<file path="src/rtl/exec_pkg.sv">
// exec_pkg: shared constants, opcode/state types and single-cycle ALU for exec_unit
package exec_pkg;
    localparam int WIDTH = 16;
    localparam int REGBITS = 3;
    localparam int MUL_STEPS = 16;
    typedef enum logic [2:0] {OP_ADD, OP_SUB, OP_AND, OP_OR, OP_XOR, OP_SHL, OP_SHR, OP_MUL} op_t;
    typedef enum logic [1:0] {IDLE, MUL, WB} state_t;
    // Returns {carry, result}; bit WIDTH of a widened subtract is the unsigned borrow
    function automatic logic [WIDTH:0] alu(op_t op, logic [WIDTH-1:0] a, logic [WIDTH-1:0] b);
        case (op)
            OP_ADD: return {1'b0, a} + {1'b0, b};
            OP_SUB: return {1'b0, a} - {1'b0, b};
            OP_AND: return {1'b0, a & b};
            OP_OR:  return {1'b0, a | b};
            OP_XOR: return {1'b0, a ^ b};
            OP_SHL: return {1'b0, a << b[3:0]};
            OP_SHR: return {1'b0, a >> b[3:0]};
            default: return '0;
        endcase
    endfunction
endpackage

</file>
<file path="src/rtl/mul_seq.sv">
// mul_seq: 16-step LSB-first shift-add multiplier; product includes the step being taken this cycle
module mul_seq import exec_pkg::*; (
    input  logic                 clk,
    input  logic                 reset,
    input  logic                 load,
    input  logic [WIDTH-1:0]     a,
    input  logic [WIDTH-1:0]     b,
    output logic [2*WIDTH-1:0]   product,
    output logic                 last
);
    localparam int CW = $clog2(MUL_STEPS);
    logic [2*WIDTH-1:0] acc, mcand;
    logic [WIDTH-1:0] mplier;
    logic [CW-1:0] cnt;
    logic run;
    assign product = acc + (mplier[0] ? mcand : '0);
    assign last = run && cnt == CW'(MUL_STEPS - 1);
    always_ff @(posedge clk) begin
        if (reset) begin
            acc <= '0;
            mcand <= '0;
            mplier <= '0;
            cnt <= '0;
            run <= 1'b0;
        end else if (load) begin
            acc <= '0;
            mcand <= {{WIDTH{1'b0}}, a};
            mplier <= b;
            cnt <= '0;
            run <= 1'b1;
        end else if (run) begin
            acc <= product;
            mcand <= mcand << 1;
            mplier <= mplier >> 1;
            cnt <= cnt + 1'b1;
            run <= !last;
        end
    end
endmodule

</file>
<file path="src/rtl/exec_unit.sv">
// exec_unit: execute stage producing one register-file write per accepted ALU or multiply op
module exec_unit import exec_pkg::*; (
    input  logic               clk,
    input  logic               reset,
    input  logic               start,
    input  logic [2:0]         op,
    input  logic [REGBITS-1:0] dest,
    input  logic [WIDTH-1:0]   a_in,
    input  logic [WIDTH-1:0]   b_in,
    output logic               busy,
    output logic               we,
    output logic [REGBITS-1:0] c_index,
    output logic [WIDTH-1:0]   result,
    output logic               zero,
    output logic               carry
);
    state_t state, next;
    logic [REGBITS-1:0] dest_r;
    logic [2*WIDTH-1:0] product;
    logic last;
    logic is_mul;
    logic [WIDTH:0] wb_val;
    assign is_mul = op_t'(op) == OP_MUL;
    // MUL overflow folds the whole upper half into the carry flag
    assign wb_val = state == MUL ? {|product[2*WIDTH-1:WIDTH], product[WIDTH-1:0]}
                                 : alu(op_t'(op), a_in, b_in);
    mul_seq u_mul (
        .clk(clk),
        .reset(reset),
        .load(state == IDLE && start && is_mul),
        .a(a_in),
        .b(b_in),
        .product(product),
        .last(last)
    );
    always_comb begin
        next = IDLE;
        next = state == IDLE ? (start ? (is_mul ? MUL : WB) : IDLE)
             : state == MUL  ? (last ? WB : MUL)
             : IDLE;
    end
    always_ff @(posedge clk) begin
        if (reset) begin
            state <= IDLE;
            busy <= 1'b0;
            we <= 1'b0;
            dest_r <= '0;
            c_index <= '0;
            result <= '0;
            zero <= 1'b0;
            carry <= 1'b0;
        end else begin
            state <= next;
            busy <= next != IDLE;
            we <= next == WB;
            if (state == IDLE && start) dest_r <= dest;
            if (next == WB) begin
                c_index <= state == IDLE ? dest : dest_r;
                result <= wb_val[WIDTH-1:0];
                zero <= wb_val[WIDTH-1:0] == '0;
                carry <= wb_val[WIDTH];
            end
        end
    end
endmodule

</file>
<file path="config.mk">
export PLATFORM = asap7
export DESIGN_NAME = exec_unit
export DESIGN_NICKNAME = d
export VERILOG_FILES = /design/src/rtl/exec_pkg.sv /design/src/rtl/mul_seq.sv /design/src/rtl/exec_unit.sv
export SDC_FILE = /design/constraint.sdc
export NUM_CORES = 1
export LEC_CHECK = 0
export BUFFER_PORTS_ARGS = -buffer_cell BUFx2_ASAP7_75t_R
export CORE_MARGIN = 1
export CORE_UTILIZATION = 50
export CORNER = TC
export DETAILED_ROUTE_END_ITERATION = 10
export PLACE_DENSITY = 0.69
export SYNTH_ARGS = -nofsm -noshare
export SYNTH_HDL_FRONTEND = slang
export SYNTH_SLANG_ARGS = --single-unit
</file>
<file path="constraint.sdc">
# times in ps, capacitances in fF
create_clock -name clk -period 810 [get_ports clk]
set_input_delay 162 -clock clk [delete_from_list [all_inputs] [get_ports clk]]
set_output_delay 162 -clock clk [all_outputs]
set_load 10 [all_outputs]
</file>
==> results of run 1 <==
-- cells in the final DEF (no fill, tap or decap), drive strengths merged, types with 43 or more instances in the layout --
cell,instances
AO21,156
INV,132
NAND2,131
AND2,126
DFFHQN,112
NOR2,103
OA211,93
XNOR2,89
BUF,85
OA21,68
OR3,56
AND3,49
OR2,43
-- final cells by class --
type	count	area, um2
Tap cell	138	4.02
Multi-Input combinational cell	1199	129
Clock buffer	10	1.36
Clock inverter	6	1.47
Sequential cell	112	32.7
Inverter	129	5.66
Fill cell	1885	170
Timing Repair Buffer	75	5.76
-- how the worst max path moves through the flow --
stage                                      start            endpoint  slack [ps]  cells after the start
CTS                 u_mul.mplier[0]$_SDFFE_PP0P_  carry$_SDFFE_PP0P_         208                     14
finish                                     op[2]   zero$_SDFFE_PP0P_         199                     13
floorplan                                  op[0]   zero$_SDFFE_PP0P_         138                     15
global route        u_mul.mplier[0]$_SDFFE_PP0P_  carry$_SDFFE_PP0P_         182                     13
global placement                           op[2]   zero$_SDFFE_PP0P_         129                     13
detailed placement                         op[2]   zero$_SDFFE_PP0P_         125                     13
-- metrics by stage --
step | utilization, % | hold slack (ps) | instance area [um2] | cells
after floorplan | - | 56.6 | 177 | 1573
after global placement | 50.7 | 64.8 | 177 | 1653
after detailed placement | 50.7 | 62.8 | 177 | 1653
after CTS | 51.5 | 62.1 | 180 | 1669
after global routing | 51.5 | 65.0 | 180 | 1669
final | 51.5 | 61.3 | 180 | 1669
-- flip-flops by register name, summed over array words and instances (netlist names), 3 cells and up --
| signal | count |
|---|---|
| c_index | 3 |
| dest_r | 3 |
| result | 16 |
| u_mul.acc | 32 |
| u_mul.cnt | 4 |
| u_mul.mcand | 32 |
| u_mul.mplier | 16 |
-- cell families (layout without fill, tap and decap cells) --
family          count (synthesis)  in the layout  share of synthesized area [%]
fa+ha+maj                      35             35                           2.67
simple gates                  570            570                           29.0
xor+xnor                      117            117                           10.6
compound gates                477            477                           30.6
buf+inv                       262            220                           8.71
flops                         112            112                           18.4
-- per-layer routing --
metal	up-vias	track usage (%)	part of all wire (%)
M2	7727	28.8	38
M4	63	3.94	13
M7	-	0	0
M1	5370	-	-
M3	998	23.2	48
M5	0	1.84	1.6
M6	0	0	0
-- power breakdown --
part | leakage [nW] | switching, mW | total [mW] | internal, mW
Combinational | 141 | 0.0898 | 0.163 | 0.0734
Sequential | 25.0 | 0.00806 | 0.180 | 0.172
Clock | 2.98 | 0.0694 | 0.109 | 0.0398
Total | 169 | 0.167 | 0.453 | 0.285
==> impl_metrics.toml, run 1 <==
[sta]
fin_crit_sh_pct = 75.5
period_minus_slack_ps = 611
slew_viol_final = 0
final.setup.worst_slack_ps = 199
setup_viol = 0
rsz0062_at_grt = "no"
worst_slew_pin_slew_ps = 256
clock_skew_ps = 10.3
slew-limit-headroom_pct = 20.0
max_freq_ghz = 1.64
hold_violations = 0
tns_ps = 0

[cts]
postCtsSetupBuffers = 0
cts.sinks = 112
numCtsBuffers = 9
cts_root_buf = "BUFx4"
clk_path_buf_depth = 2
cts_max_level = 3
ctsResizeCount = 0
cts_tree = "done"
clk_pin_slew_ps = 43
ctsHoldBuffers = 0
clk_latency_ps = 78

[global_route]
grt_first_pass_wirelength_um = 6590
grt.total_usage_pct = 11.9
grt_max_degree = 82
overflow = 0
grt_pass1_vias = 12200

[logic_synthesis]
ys.flop_type = "DFFHQNx1"
async_flop_share_pct = 0
yosysMostFrequentCell = "AO21x1"
yosysWarningCount = 1
postSynthRegisterBits = 112
syn_avg_cell_area_um2 = 0.113
synth.area.top_cells = "DFFHQNx1, XNOR2x2, AO21x1"
synth_top_cell_by_area = "DFFHQNx1"
synthDistinctLibCells = 44
seq_area_frac_synth_pct = 18.4
synth_common_cells = "AO21x1, NAND2x1, BUFx2"
syn-instance-count = 1573
syn_area_um2 = 177
synthesis.nets = 1616
synth_top_area_share_pct = 18.4

[critical_path]
worstSetupPathType = "input pin to flip-flop"
crit_top_cell = "AND5x1"
crit_slowest_cell = "AND3x1"
timing.rr.start = "u_mul.mplier[0]$_SDFFE_PP0P_"
critical_path.max_stage_delay_ps = 76
critPathCaptureType = "flip-flop"
cp_num_buf_inv = 2
crit_chain = "BUFx2 -> INVx1 -> AND3x1 -> AOI21x1 -> AO21x1 -> AND5x1 -> OA21x2 -> AO32x1 -> AND4x1 -> AND4x1 -> AND5x1 -> AND5x1 -> AO33x2"
required_ps = 871
crit_fanout = 20
cp.arrival_ps = 672
r2r_cells = 14
path_delay_family = "simple AND/OR/NAND/NOR gates"
startpoint_type = "input pin"
r2r_setup_slack_ps = 212
r2r_end = "carry$_SDFFE_PP0P_"

[drt]
drt_iter0_markers = 416
antenna_left = 0
remaining_drc_errors = 0
m3_length_um = 2070
via_count = 14200
drtPass1Iterations = 4
wl_m2_um = 1620
wl_per_cell_um = 2.59
m4WireLength_um = 559
wl_um = 4320
viasPerCell = 8.48

[die]
io_pins = 64
rows = 69
fp.dieW_um = 20.8
die-area_um2 = 434
core_um2 = 350
initial_core_util_pct = 50.6
die_y_um = 20.8

[pwr]
power_density_nw_per_um2 = 2510
vdd_drop_max_v = 0.00135
p_leak_nw = 169
totalPowerFinal_uw = 453

[worst_hold_path]
hp-start = "result[0]$_SDFFE_PP0P_"
holdCritPathClass = "flip-flop to flip-flop"
hold-path-cell-count = 1
hold_path_end = "result[0]$_SDFFE_PP0P_"

[job]
cap_viol_max_count = 0

[finish]
layout-drive-gt1-share_pct = 40.0
syn_to_final_growth_pct = 1.63
diodes = 0
final_nets = 1569

[place]
hpwl_um = 3300
place_congestion = 0.650
dp_slack_ps = 125
io_buffer_count = 63

[run_status]
status = "finished clean"
Power figures use the tool's default switching activity.
==> run 2: changes to the inputs <==
==> constraint.sdc (replaced) <==
# times in ps, capacitances in fF
create_clock -name clk -period 605 [get_ports clk]
set_input_delay 121 -clock clk [delete_from_list [all_inputs] [get_ports clk]]
set_output_delay 121 -clock clk [all_outputs]
set_load 10 [all_outputs]
==> impl_metrics.toml, run 2 (same netlist as run 1, synthesis figures left out) <==
[cts]
cts.sinks = 112
ctsHoldBuffers = 0
clk_latency_ps = 75
cts_root_buf = "BUFx4"
clk_path_buf_depth = 2
numCtsBuffers = 9
postCtsSetupBuffers = 0
cts_tree = "done"
ctsResizeCount = 0
clk_pin_slew_ps = 37
cts_max_level = 3

[place]
io_buffer_count = 63
hpwl_um = 3320
place_congestion = 0.613

[die]
die-area_um2 = 434
initial_core_util_pct = 50.6
io_pins = 64
fp.dieW_um = 20.8
die_y_um = 20.8
core_um2 = 350
rows = 69

[critical_path]
timing.rr.start = "u_mul.mplier[0]$_SDFFE_PP0P_"
worstSetupPathType = "flip-flop to flip-flop"
r2r_end = "carry$_SDFFE_PP0P_"
crit_path_start = "u_mul.mplier[0]$_SDFFE_PP0P_"
crit_path_end = "carry$_SDFFE_PP0P_"
r2r_cells = 14
critPathCaptureType = "flip-flop"
r2r_setup_slack_ps = 17
required_ps = 678
startpoint_type = "flip-flop"
cp.arrival_ps = 661
crit_fanout = 5

[run_status]
status = "finished clean"

[drt]
wl_per_cell_um = 2.57
drtPass1Iterations = 4
drt_iter0_markers = 348
viasPerCell = 8.35
via_count = 14300
antenna_left = 0
remaining_drc_errors = 0
wl_um = 4390

[sta]
slew-limit-headroom_pct = 32.0
slew_viol_final = 0
fin_crit_sh_pct = 97.1
setup_viol = 0
rsz0062_at_grt = "no"
hold_violations = 0
worst_slew_pin_slew_ps = 218
clock_skew_ps = 7.14
holdWs_ps = 59.5
max_freq_ghz = 1.70
tns_ps = 0
period_minus_slack_ps = 588

[finish]
diodes = 0
layout-drive-gt1-share_pct = 41.6
final_util_pct = 52.5
biggestRegsByFlops = "u_mul.acc x32, u_mul.mcand x32"
syn_to_final_growth_pct = 3.76
layout_commonest_cell = "AO21x1"
final_nets = 1609
mostFrequentLayoutCells = "AO21x1, NAND2x1, INVx1"

[worst_hold_path]
hold-path-cell-count = 1
holdCritPathClass = "flip-flop to flip-flop"

[pwr]
power_density_nw_per_um2 = 3320
p_leak_nw = 175
totalPowerFinal_uw = 611
vdd_drop_max_v = 0.00141

[global_route]
grt.total_usage_pct = 12.0
overflow = 0
grt_pass1_vias = 12300
grt_first_pass_wirelength_um = 6600
grt_max_degree = 85

[job]
cap_viol_max_count = 0
==> run 2: layer usage <==
layer	global-route usage, %	wire length (um)	share of wire [%]	up-vias
M1	-	-	-	5450
M2	29.7	1750	40	7871
M3	23.9	2100	48	896
M4	2.69	484	11	55
M5	1.62	58	1.3	0
M6	0	0	0	0
M7	0	0	0	-
==> run 2: worst min path at each step <==
| stage | to | from |
|---|---|---|
| final | result[0]$_SDFFE_PP0P_ | result[0]$_SDFFE_PP0P_ |
| after global routing | result[0]$_SDFFE_PP0P_ | result[0]$_SDFFE_PP0P_ |
| after CTS | result[0]$_SDFFE_PP0P_ | result[0]$_SDFFE_PP0P_ |
| after detailed placement | result[0]$_SDFFE_PP0P_ | result[0]$_SDFFE_PP0P_ |
| after global placement | result[0]$_SDFFE_PP0P_ | result[0]$_SDFFE_PP0P_ |
| after floorplan | result[0]$_SDFFE_PP0P_ | result[0]$_SDFFE_PP0P_ |
==> run 2: stage by stage <==
stage / setup slack (ps) / instances / instance area (um2)
after floorplan: 1.91 / 1573 / 178
after global placement: 16.3 / 1693 / 181
after detailed placement: 11.7 / 1693 / 181
after CTS: 24.9 / 1709 / 184
after global routing: 8.83 / 1709 / 184
final: 17.3 / 1709 / 184
==> run 2: cell type report <==
| cell class | instances | area [um2] |
|---|---|---|
| Fill cell | 1903 | 166 |
| Clock buffer | 10 | 1.36 |
| Timing Repair Buffer | 115 | 9.61 |
| Inverter | 129 | 5.69 |
| Sequential cell | 112 | 32.7 |
| Multi-Input combinational cell | 1199 | 129 |
| Clock inverter | 6 | 1.37 |
| Tap cell | 138 | 4.02 |
==> run 2: where the power goes <==
part | internal [mW] | switching [mW]
clock network | 0.0520 | 0.0906
logic | 0.104 | 0.123
registers | 0.231 | 0.0100
==> run 2: worst max-delay path: stages (launching register included) <==
cell	delay, ps
DFFHQNx3	85
OR3x1	47
FAx1	41
INVx1	25
AOI221x1	20
AOI221x1	39
OA221x2	64
OR5x1	42
OA211x2	42
OR4x1	39
AND3x1	25
XNOR2x2	33
AND3x1	24
AND5x1	45
OAI21x1	11
==> run 3: changes to the inputs <==
--- a/config.mk
+++ b/config.mk
@@ -10,7 +10,7 @@
 export CORE_UTILIZATION = 50
 export CORNER = TC
 export DETAILED_ROUTE_END_ITERATION = 10
-export PLACE_DENSITY = 0.69
+export PLACE_DENSITY = 0.72
 export SYNTH_ARGS = -nofsm -noshare
 export SYNTH_HDL_FRONTEND = slang
 export SYNTH_SLANG_ARGS = --single-unit
==> constraint.sdc (replaced) <==
# times in ps, capacitances in fF
create_clock -name clk -period 500 [get_ports clk]
set_input_delay 100 -clock clk [delete_from_list [all_inputs] [get_ports clk]]
set_output_delay 100 -clock clk [all_outputs]
set_load 10 [all_outputs]
==> impl_metrics.toml, run 3 (same netlist as run 1, synthesis figures left out) <==
[run_status]
status = "complete, but fails checks"
violations = "setup timing"

[cts]
cts_root_buf = "BUFx4"
clk_path_buf_depth = 2
cts_tree = "done"
cts_max_level = 3
ctsHoldBuffers = 0
cts.sinks = 112
clk_latency_ps = 74
numCtsBuffers = 9
clk_pin_slew_ps = 33

[sta]
clock_skew_ps = 7.19
worst_slew_pin_slew_ps = 165
setup_viol = 6
hold_violations = 0
slew-limit-headroom_pct = 48.3
final.setup.worst_slack_ps = -34.1
period_minus_slack_ps = 534
max_freq_ghz = 1.87
slew_viol_final = 0
rsz0062_at_grt = "yes"
fin_crit_sh_pct = 107

[finish]
final_util_pct = 57.7
layout-drive-gt1-share_pct = 48.6
nFillCells = 1851
mostFrequentLayoutCells = "BUFx3, AO21x1, NAND2x1"
layout_commonest_cell = "BUFx3"
biggestRegsByFlops = "u_mul.acc x32, u_mul.mcand x32"
syn_to_final_growth_pct = 14.0
final_nets = 1810
diodes = 0
finalInstanceArea_um2 = 202

[place]
dpl_cell_area_um2 = 199
hpwl_um = 3540
place_congestion = 0.661
io_buffer_count = 63

[critical_path]
worstSetupPathType = "flip-flop to flip-flop"
critical_path.max_stage_delay_ps = 82
required_ps = 562
crit_chain = "OR3x1 -> FAx1 -> BUFx3 -> AND3x1 -> AOI221x1 -> BUFx3 -> OAI22x1 -> AO21x1 -> XNOR2x2 -> AO32x1 -> OA211x2 -> AND4x1 -> AND5x1 -> AND5x1 -> AO33x2"
cp_num_buf_inv = 2
startpoint_type = "flip-flop"
crit_fanout = 4
critPathCaptureType = "flip-flop"
cp.arrival_ps = 596
path_delay_family = "simple AND/OR/NAND/NOR gates"
crit_slowest_cell = "DFFHQNx3"

[drt]
via_count = 15200
wl_um = 4500
wl_per_cell_um = 2.35
antenna_left = 0
drt_iter0_markers = 405
viasPerCell = 7.96
remaining_drc_errors = 0
drtPass1Iterations = 4

[die]
die_y_um = 20.8
core_um2 = 350
die-area_um2 = 434
rows = 69
io_pins = 64
initial_core_util_pct = 50.6
fp.dieW_um = 20.8

[pwr]
p_int_uw = 502
p_comb_share_pct = 41.2
p_leak_nw = 208
p_switching_uw = 264
power_frac_seq_pct = 37.7
power_density_nw_per_um2 = 3790
vdd_drop_max_v = 0.00160
swShare_pct = 34.5
p_clk_share_pct = 21.1

[worst_hold_path]
holdCritPathClass = "input pin to flip-flop"

[global_route]
grt_pass1_vias = 13200
grt_first_pass_wirelength_um = 6850
grt_max_degree = 91
overflow = 0
grt.total_usage_pct = 12.3

[job]
cap_viol_max_count = 0
-- run 3: changes by cell type in the layout (fill, tap and decap cells not counted), sizes merged --
| cell | before | now |
|---|---|---|
| CKINVDC | 3 | 1 |
| INV | 132 | 131 |
| BUF | 125 | 329 |
-- run 3: routing by layer --
| metal | global-route usage [%] | wire length, um | vias up |
|---|---|---|---|
| M1 | - | - | 5853 |
| M2 | 30.2 | 1650 | 8132 |
| M3 | 24.5 | 2150 | 1152 |
| M4 | 3.06 | 618 | 70 |
| M5 | 1.84 | 70 | 0 |
| M6 | 0 | 0 | 0 |
| M7 | 0 | 0 | - |
-- run 3: layout make-up --
class / instances / area [um2] / share of cell area (%)
Clock inverter: 3 / 0.539 / 0.267
Timing Repair Buffer: 316 / 28.1 / 13.9
Inverter: 129 / 5.70 / 2.82
Multi-Input combinational cell: 1199 / 129 / 64.0
Tap cell: 138 / 4.02 / 1.99
Clock buffer: 13 / 1.65 / 0.815
Sequential cell: 112 / 32.7 / 16.2
-- run 3: metrics by stage --
stage	setup WS, ps	hold slack [ps]	cells	total power [mW]	setup TNS, ps
2_1_floorplan	-82.8	56.6	1573	0.538	-343
3_3_place_gp	-55.2	58.9	1887	0.610	-415
3_5_place_dp	-62.8	61.2	1887	0.612	-488
4_1_cts	-32.6	52.9	1905	0.765	-99.6
5_1_grt	-47.7	49.4	1910	0.787	-189
6_report	-34.1	56.9	1910	0.766	-111
-- run 3: worst paths after layout --
path                                 from                      to  slack, ps  cells past startpoint
min reg2reg        result[0]$_SDFFE_PP0P_  result[0]$_SDFFE_PP0P_         59                      1
min                               dest[1]  dest_r[1]$_SDFFE_PP0P_         57                      2
max          u_mul.mplier[0]$_SDFFE_PP0P_       zero$_SDFFE_PP0P_        -34                     15
max reg2reg  u_mul.mplier[0]$_SDFFE_PP0P_       zero$_SDFFE_PP0P_        -34                     15
-- run 3: what timing repair did --
action | CTS | global route
endpoints found under the hold margin | 0 | 0
setup endpoints to repair | 10 | 12
pin swaps | 13 | 10
setup buffers | 2 | 4
cloned | 0 | 1
gates resized for setup | 8 | 7
-- run 3: power groups by stage --
stage	logic, mW	clock network (mW)	registers (mW)
2_1_floorplan	0.240	0	0.297
3_3_place_gp	0.310	0	0.301
3_5_place_dp	0.311	0	0.301
4_1_cts	0.313	0.163	0.289
5_1_grt	0.327	0.170	0.289
6_report	0.316	0.162	0.289
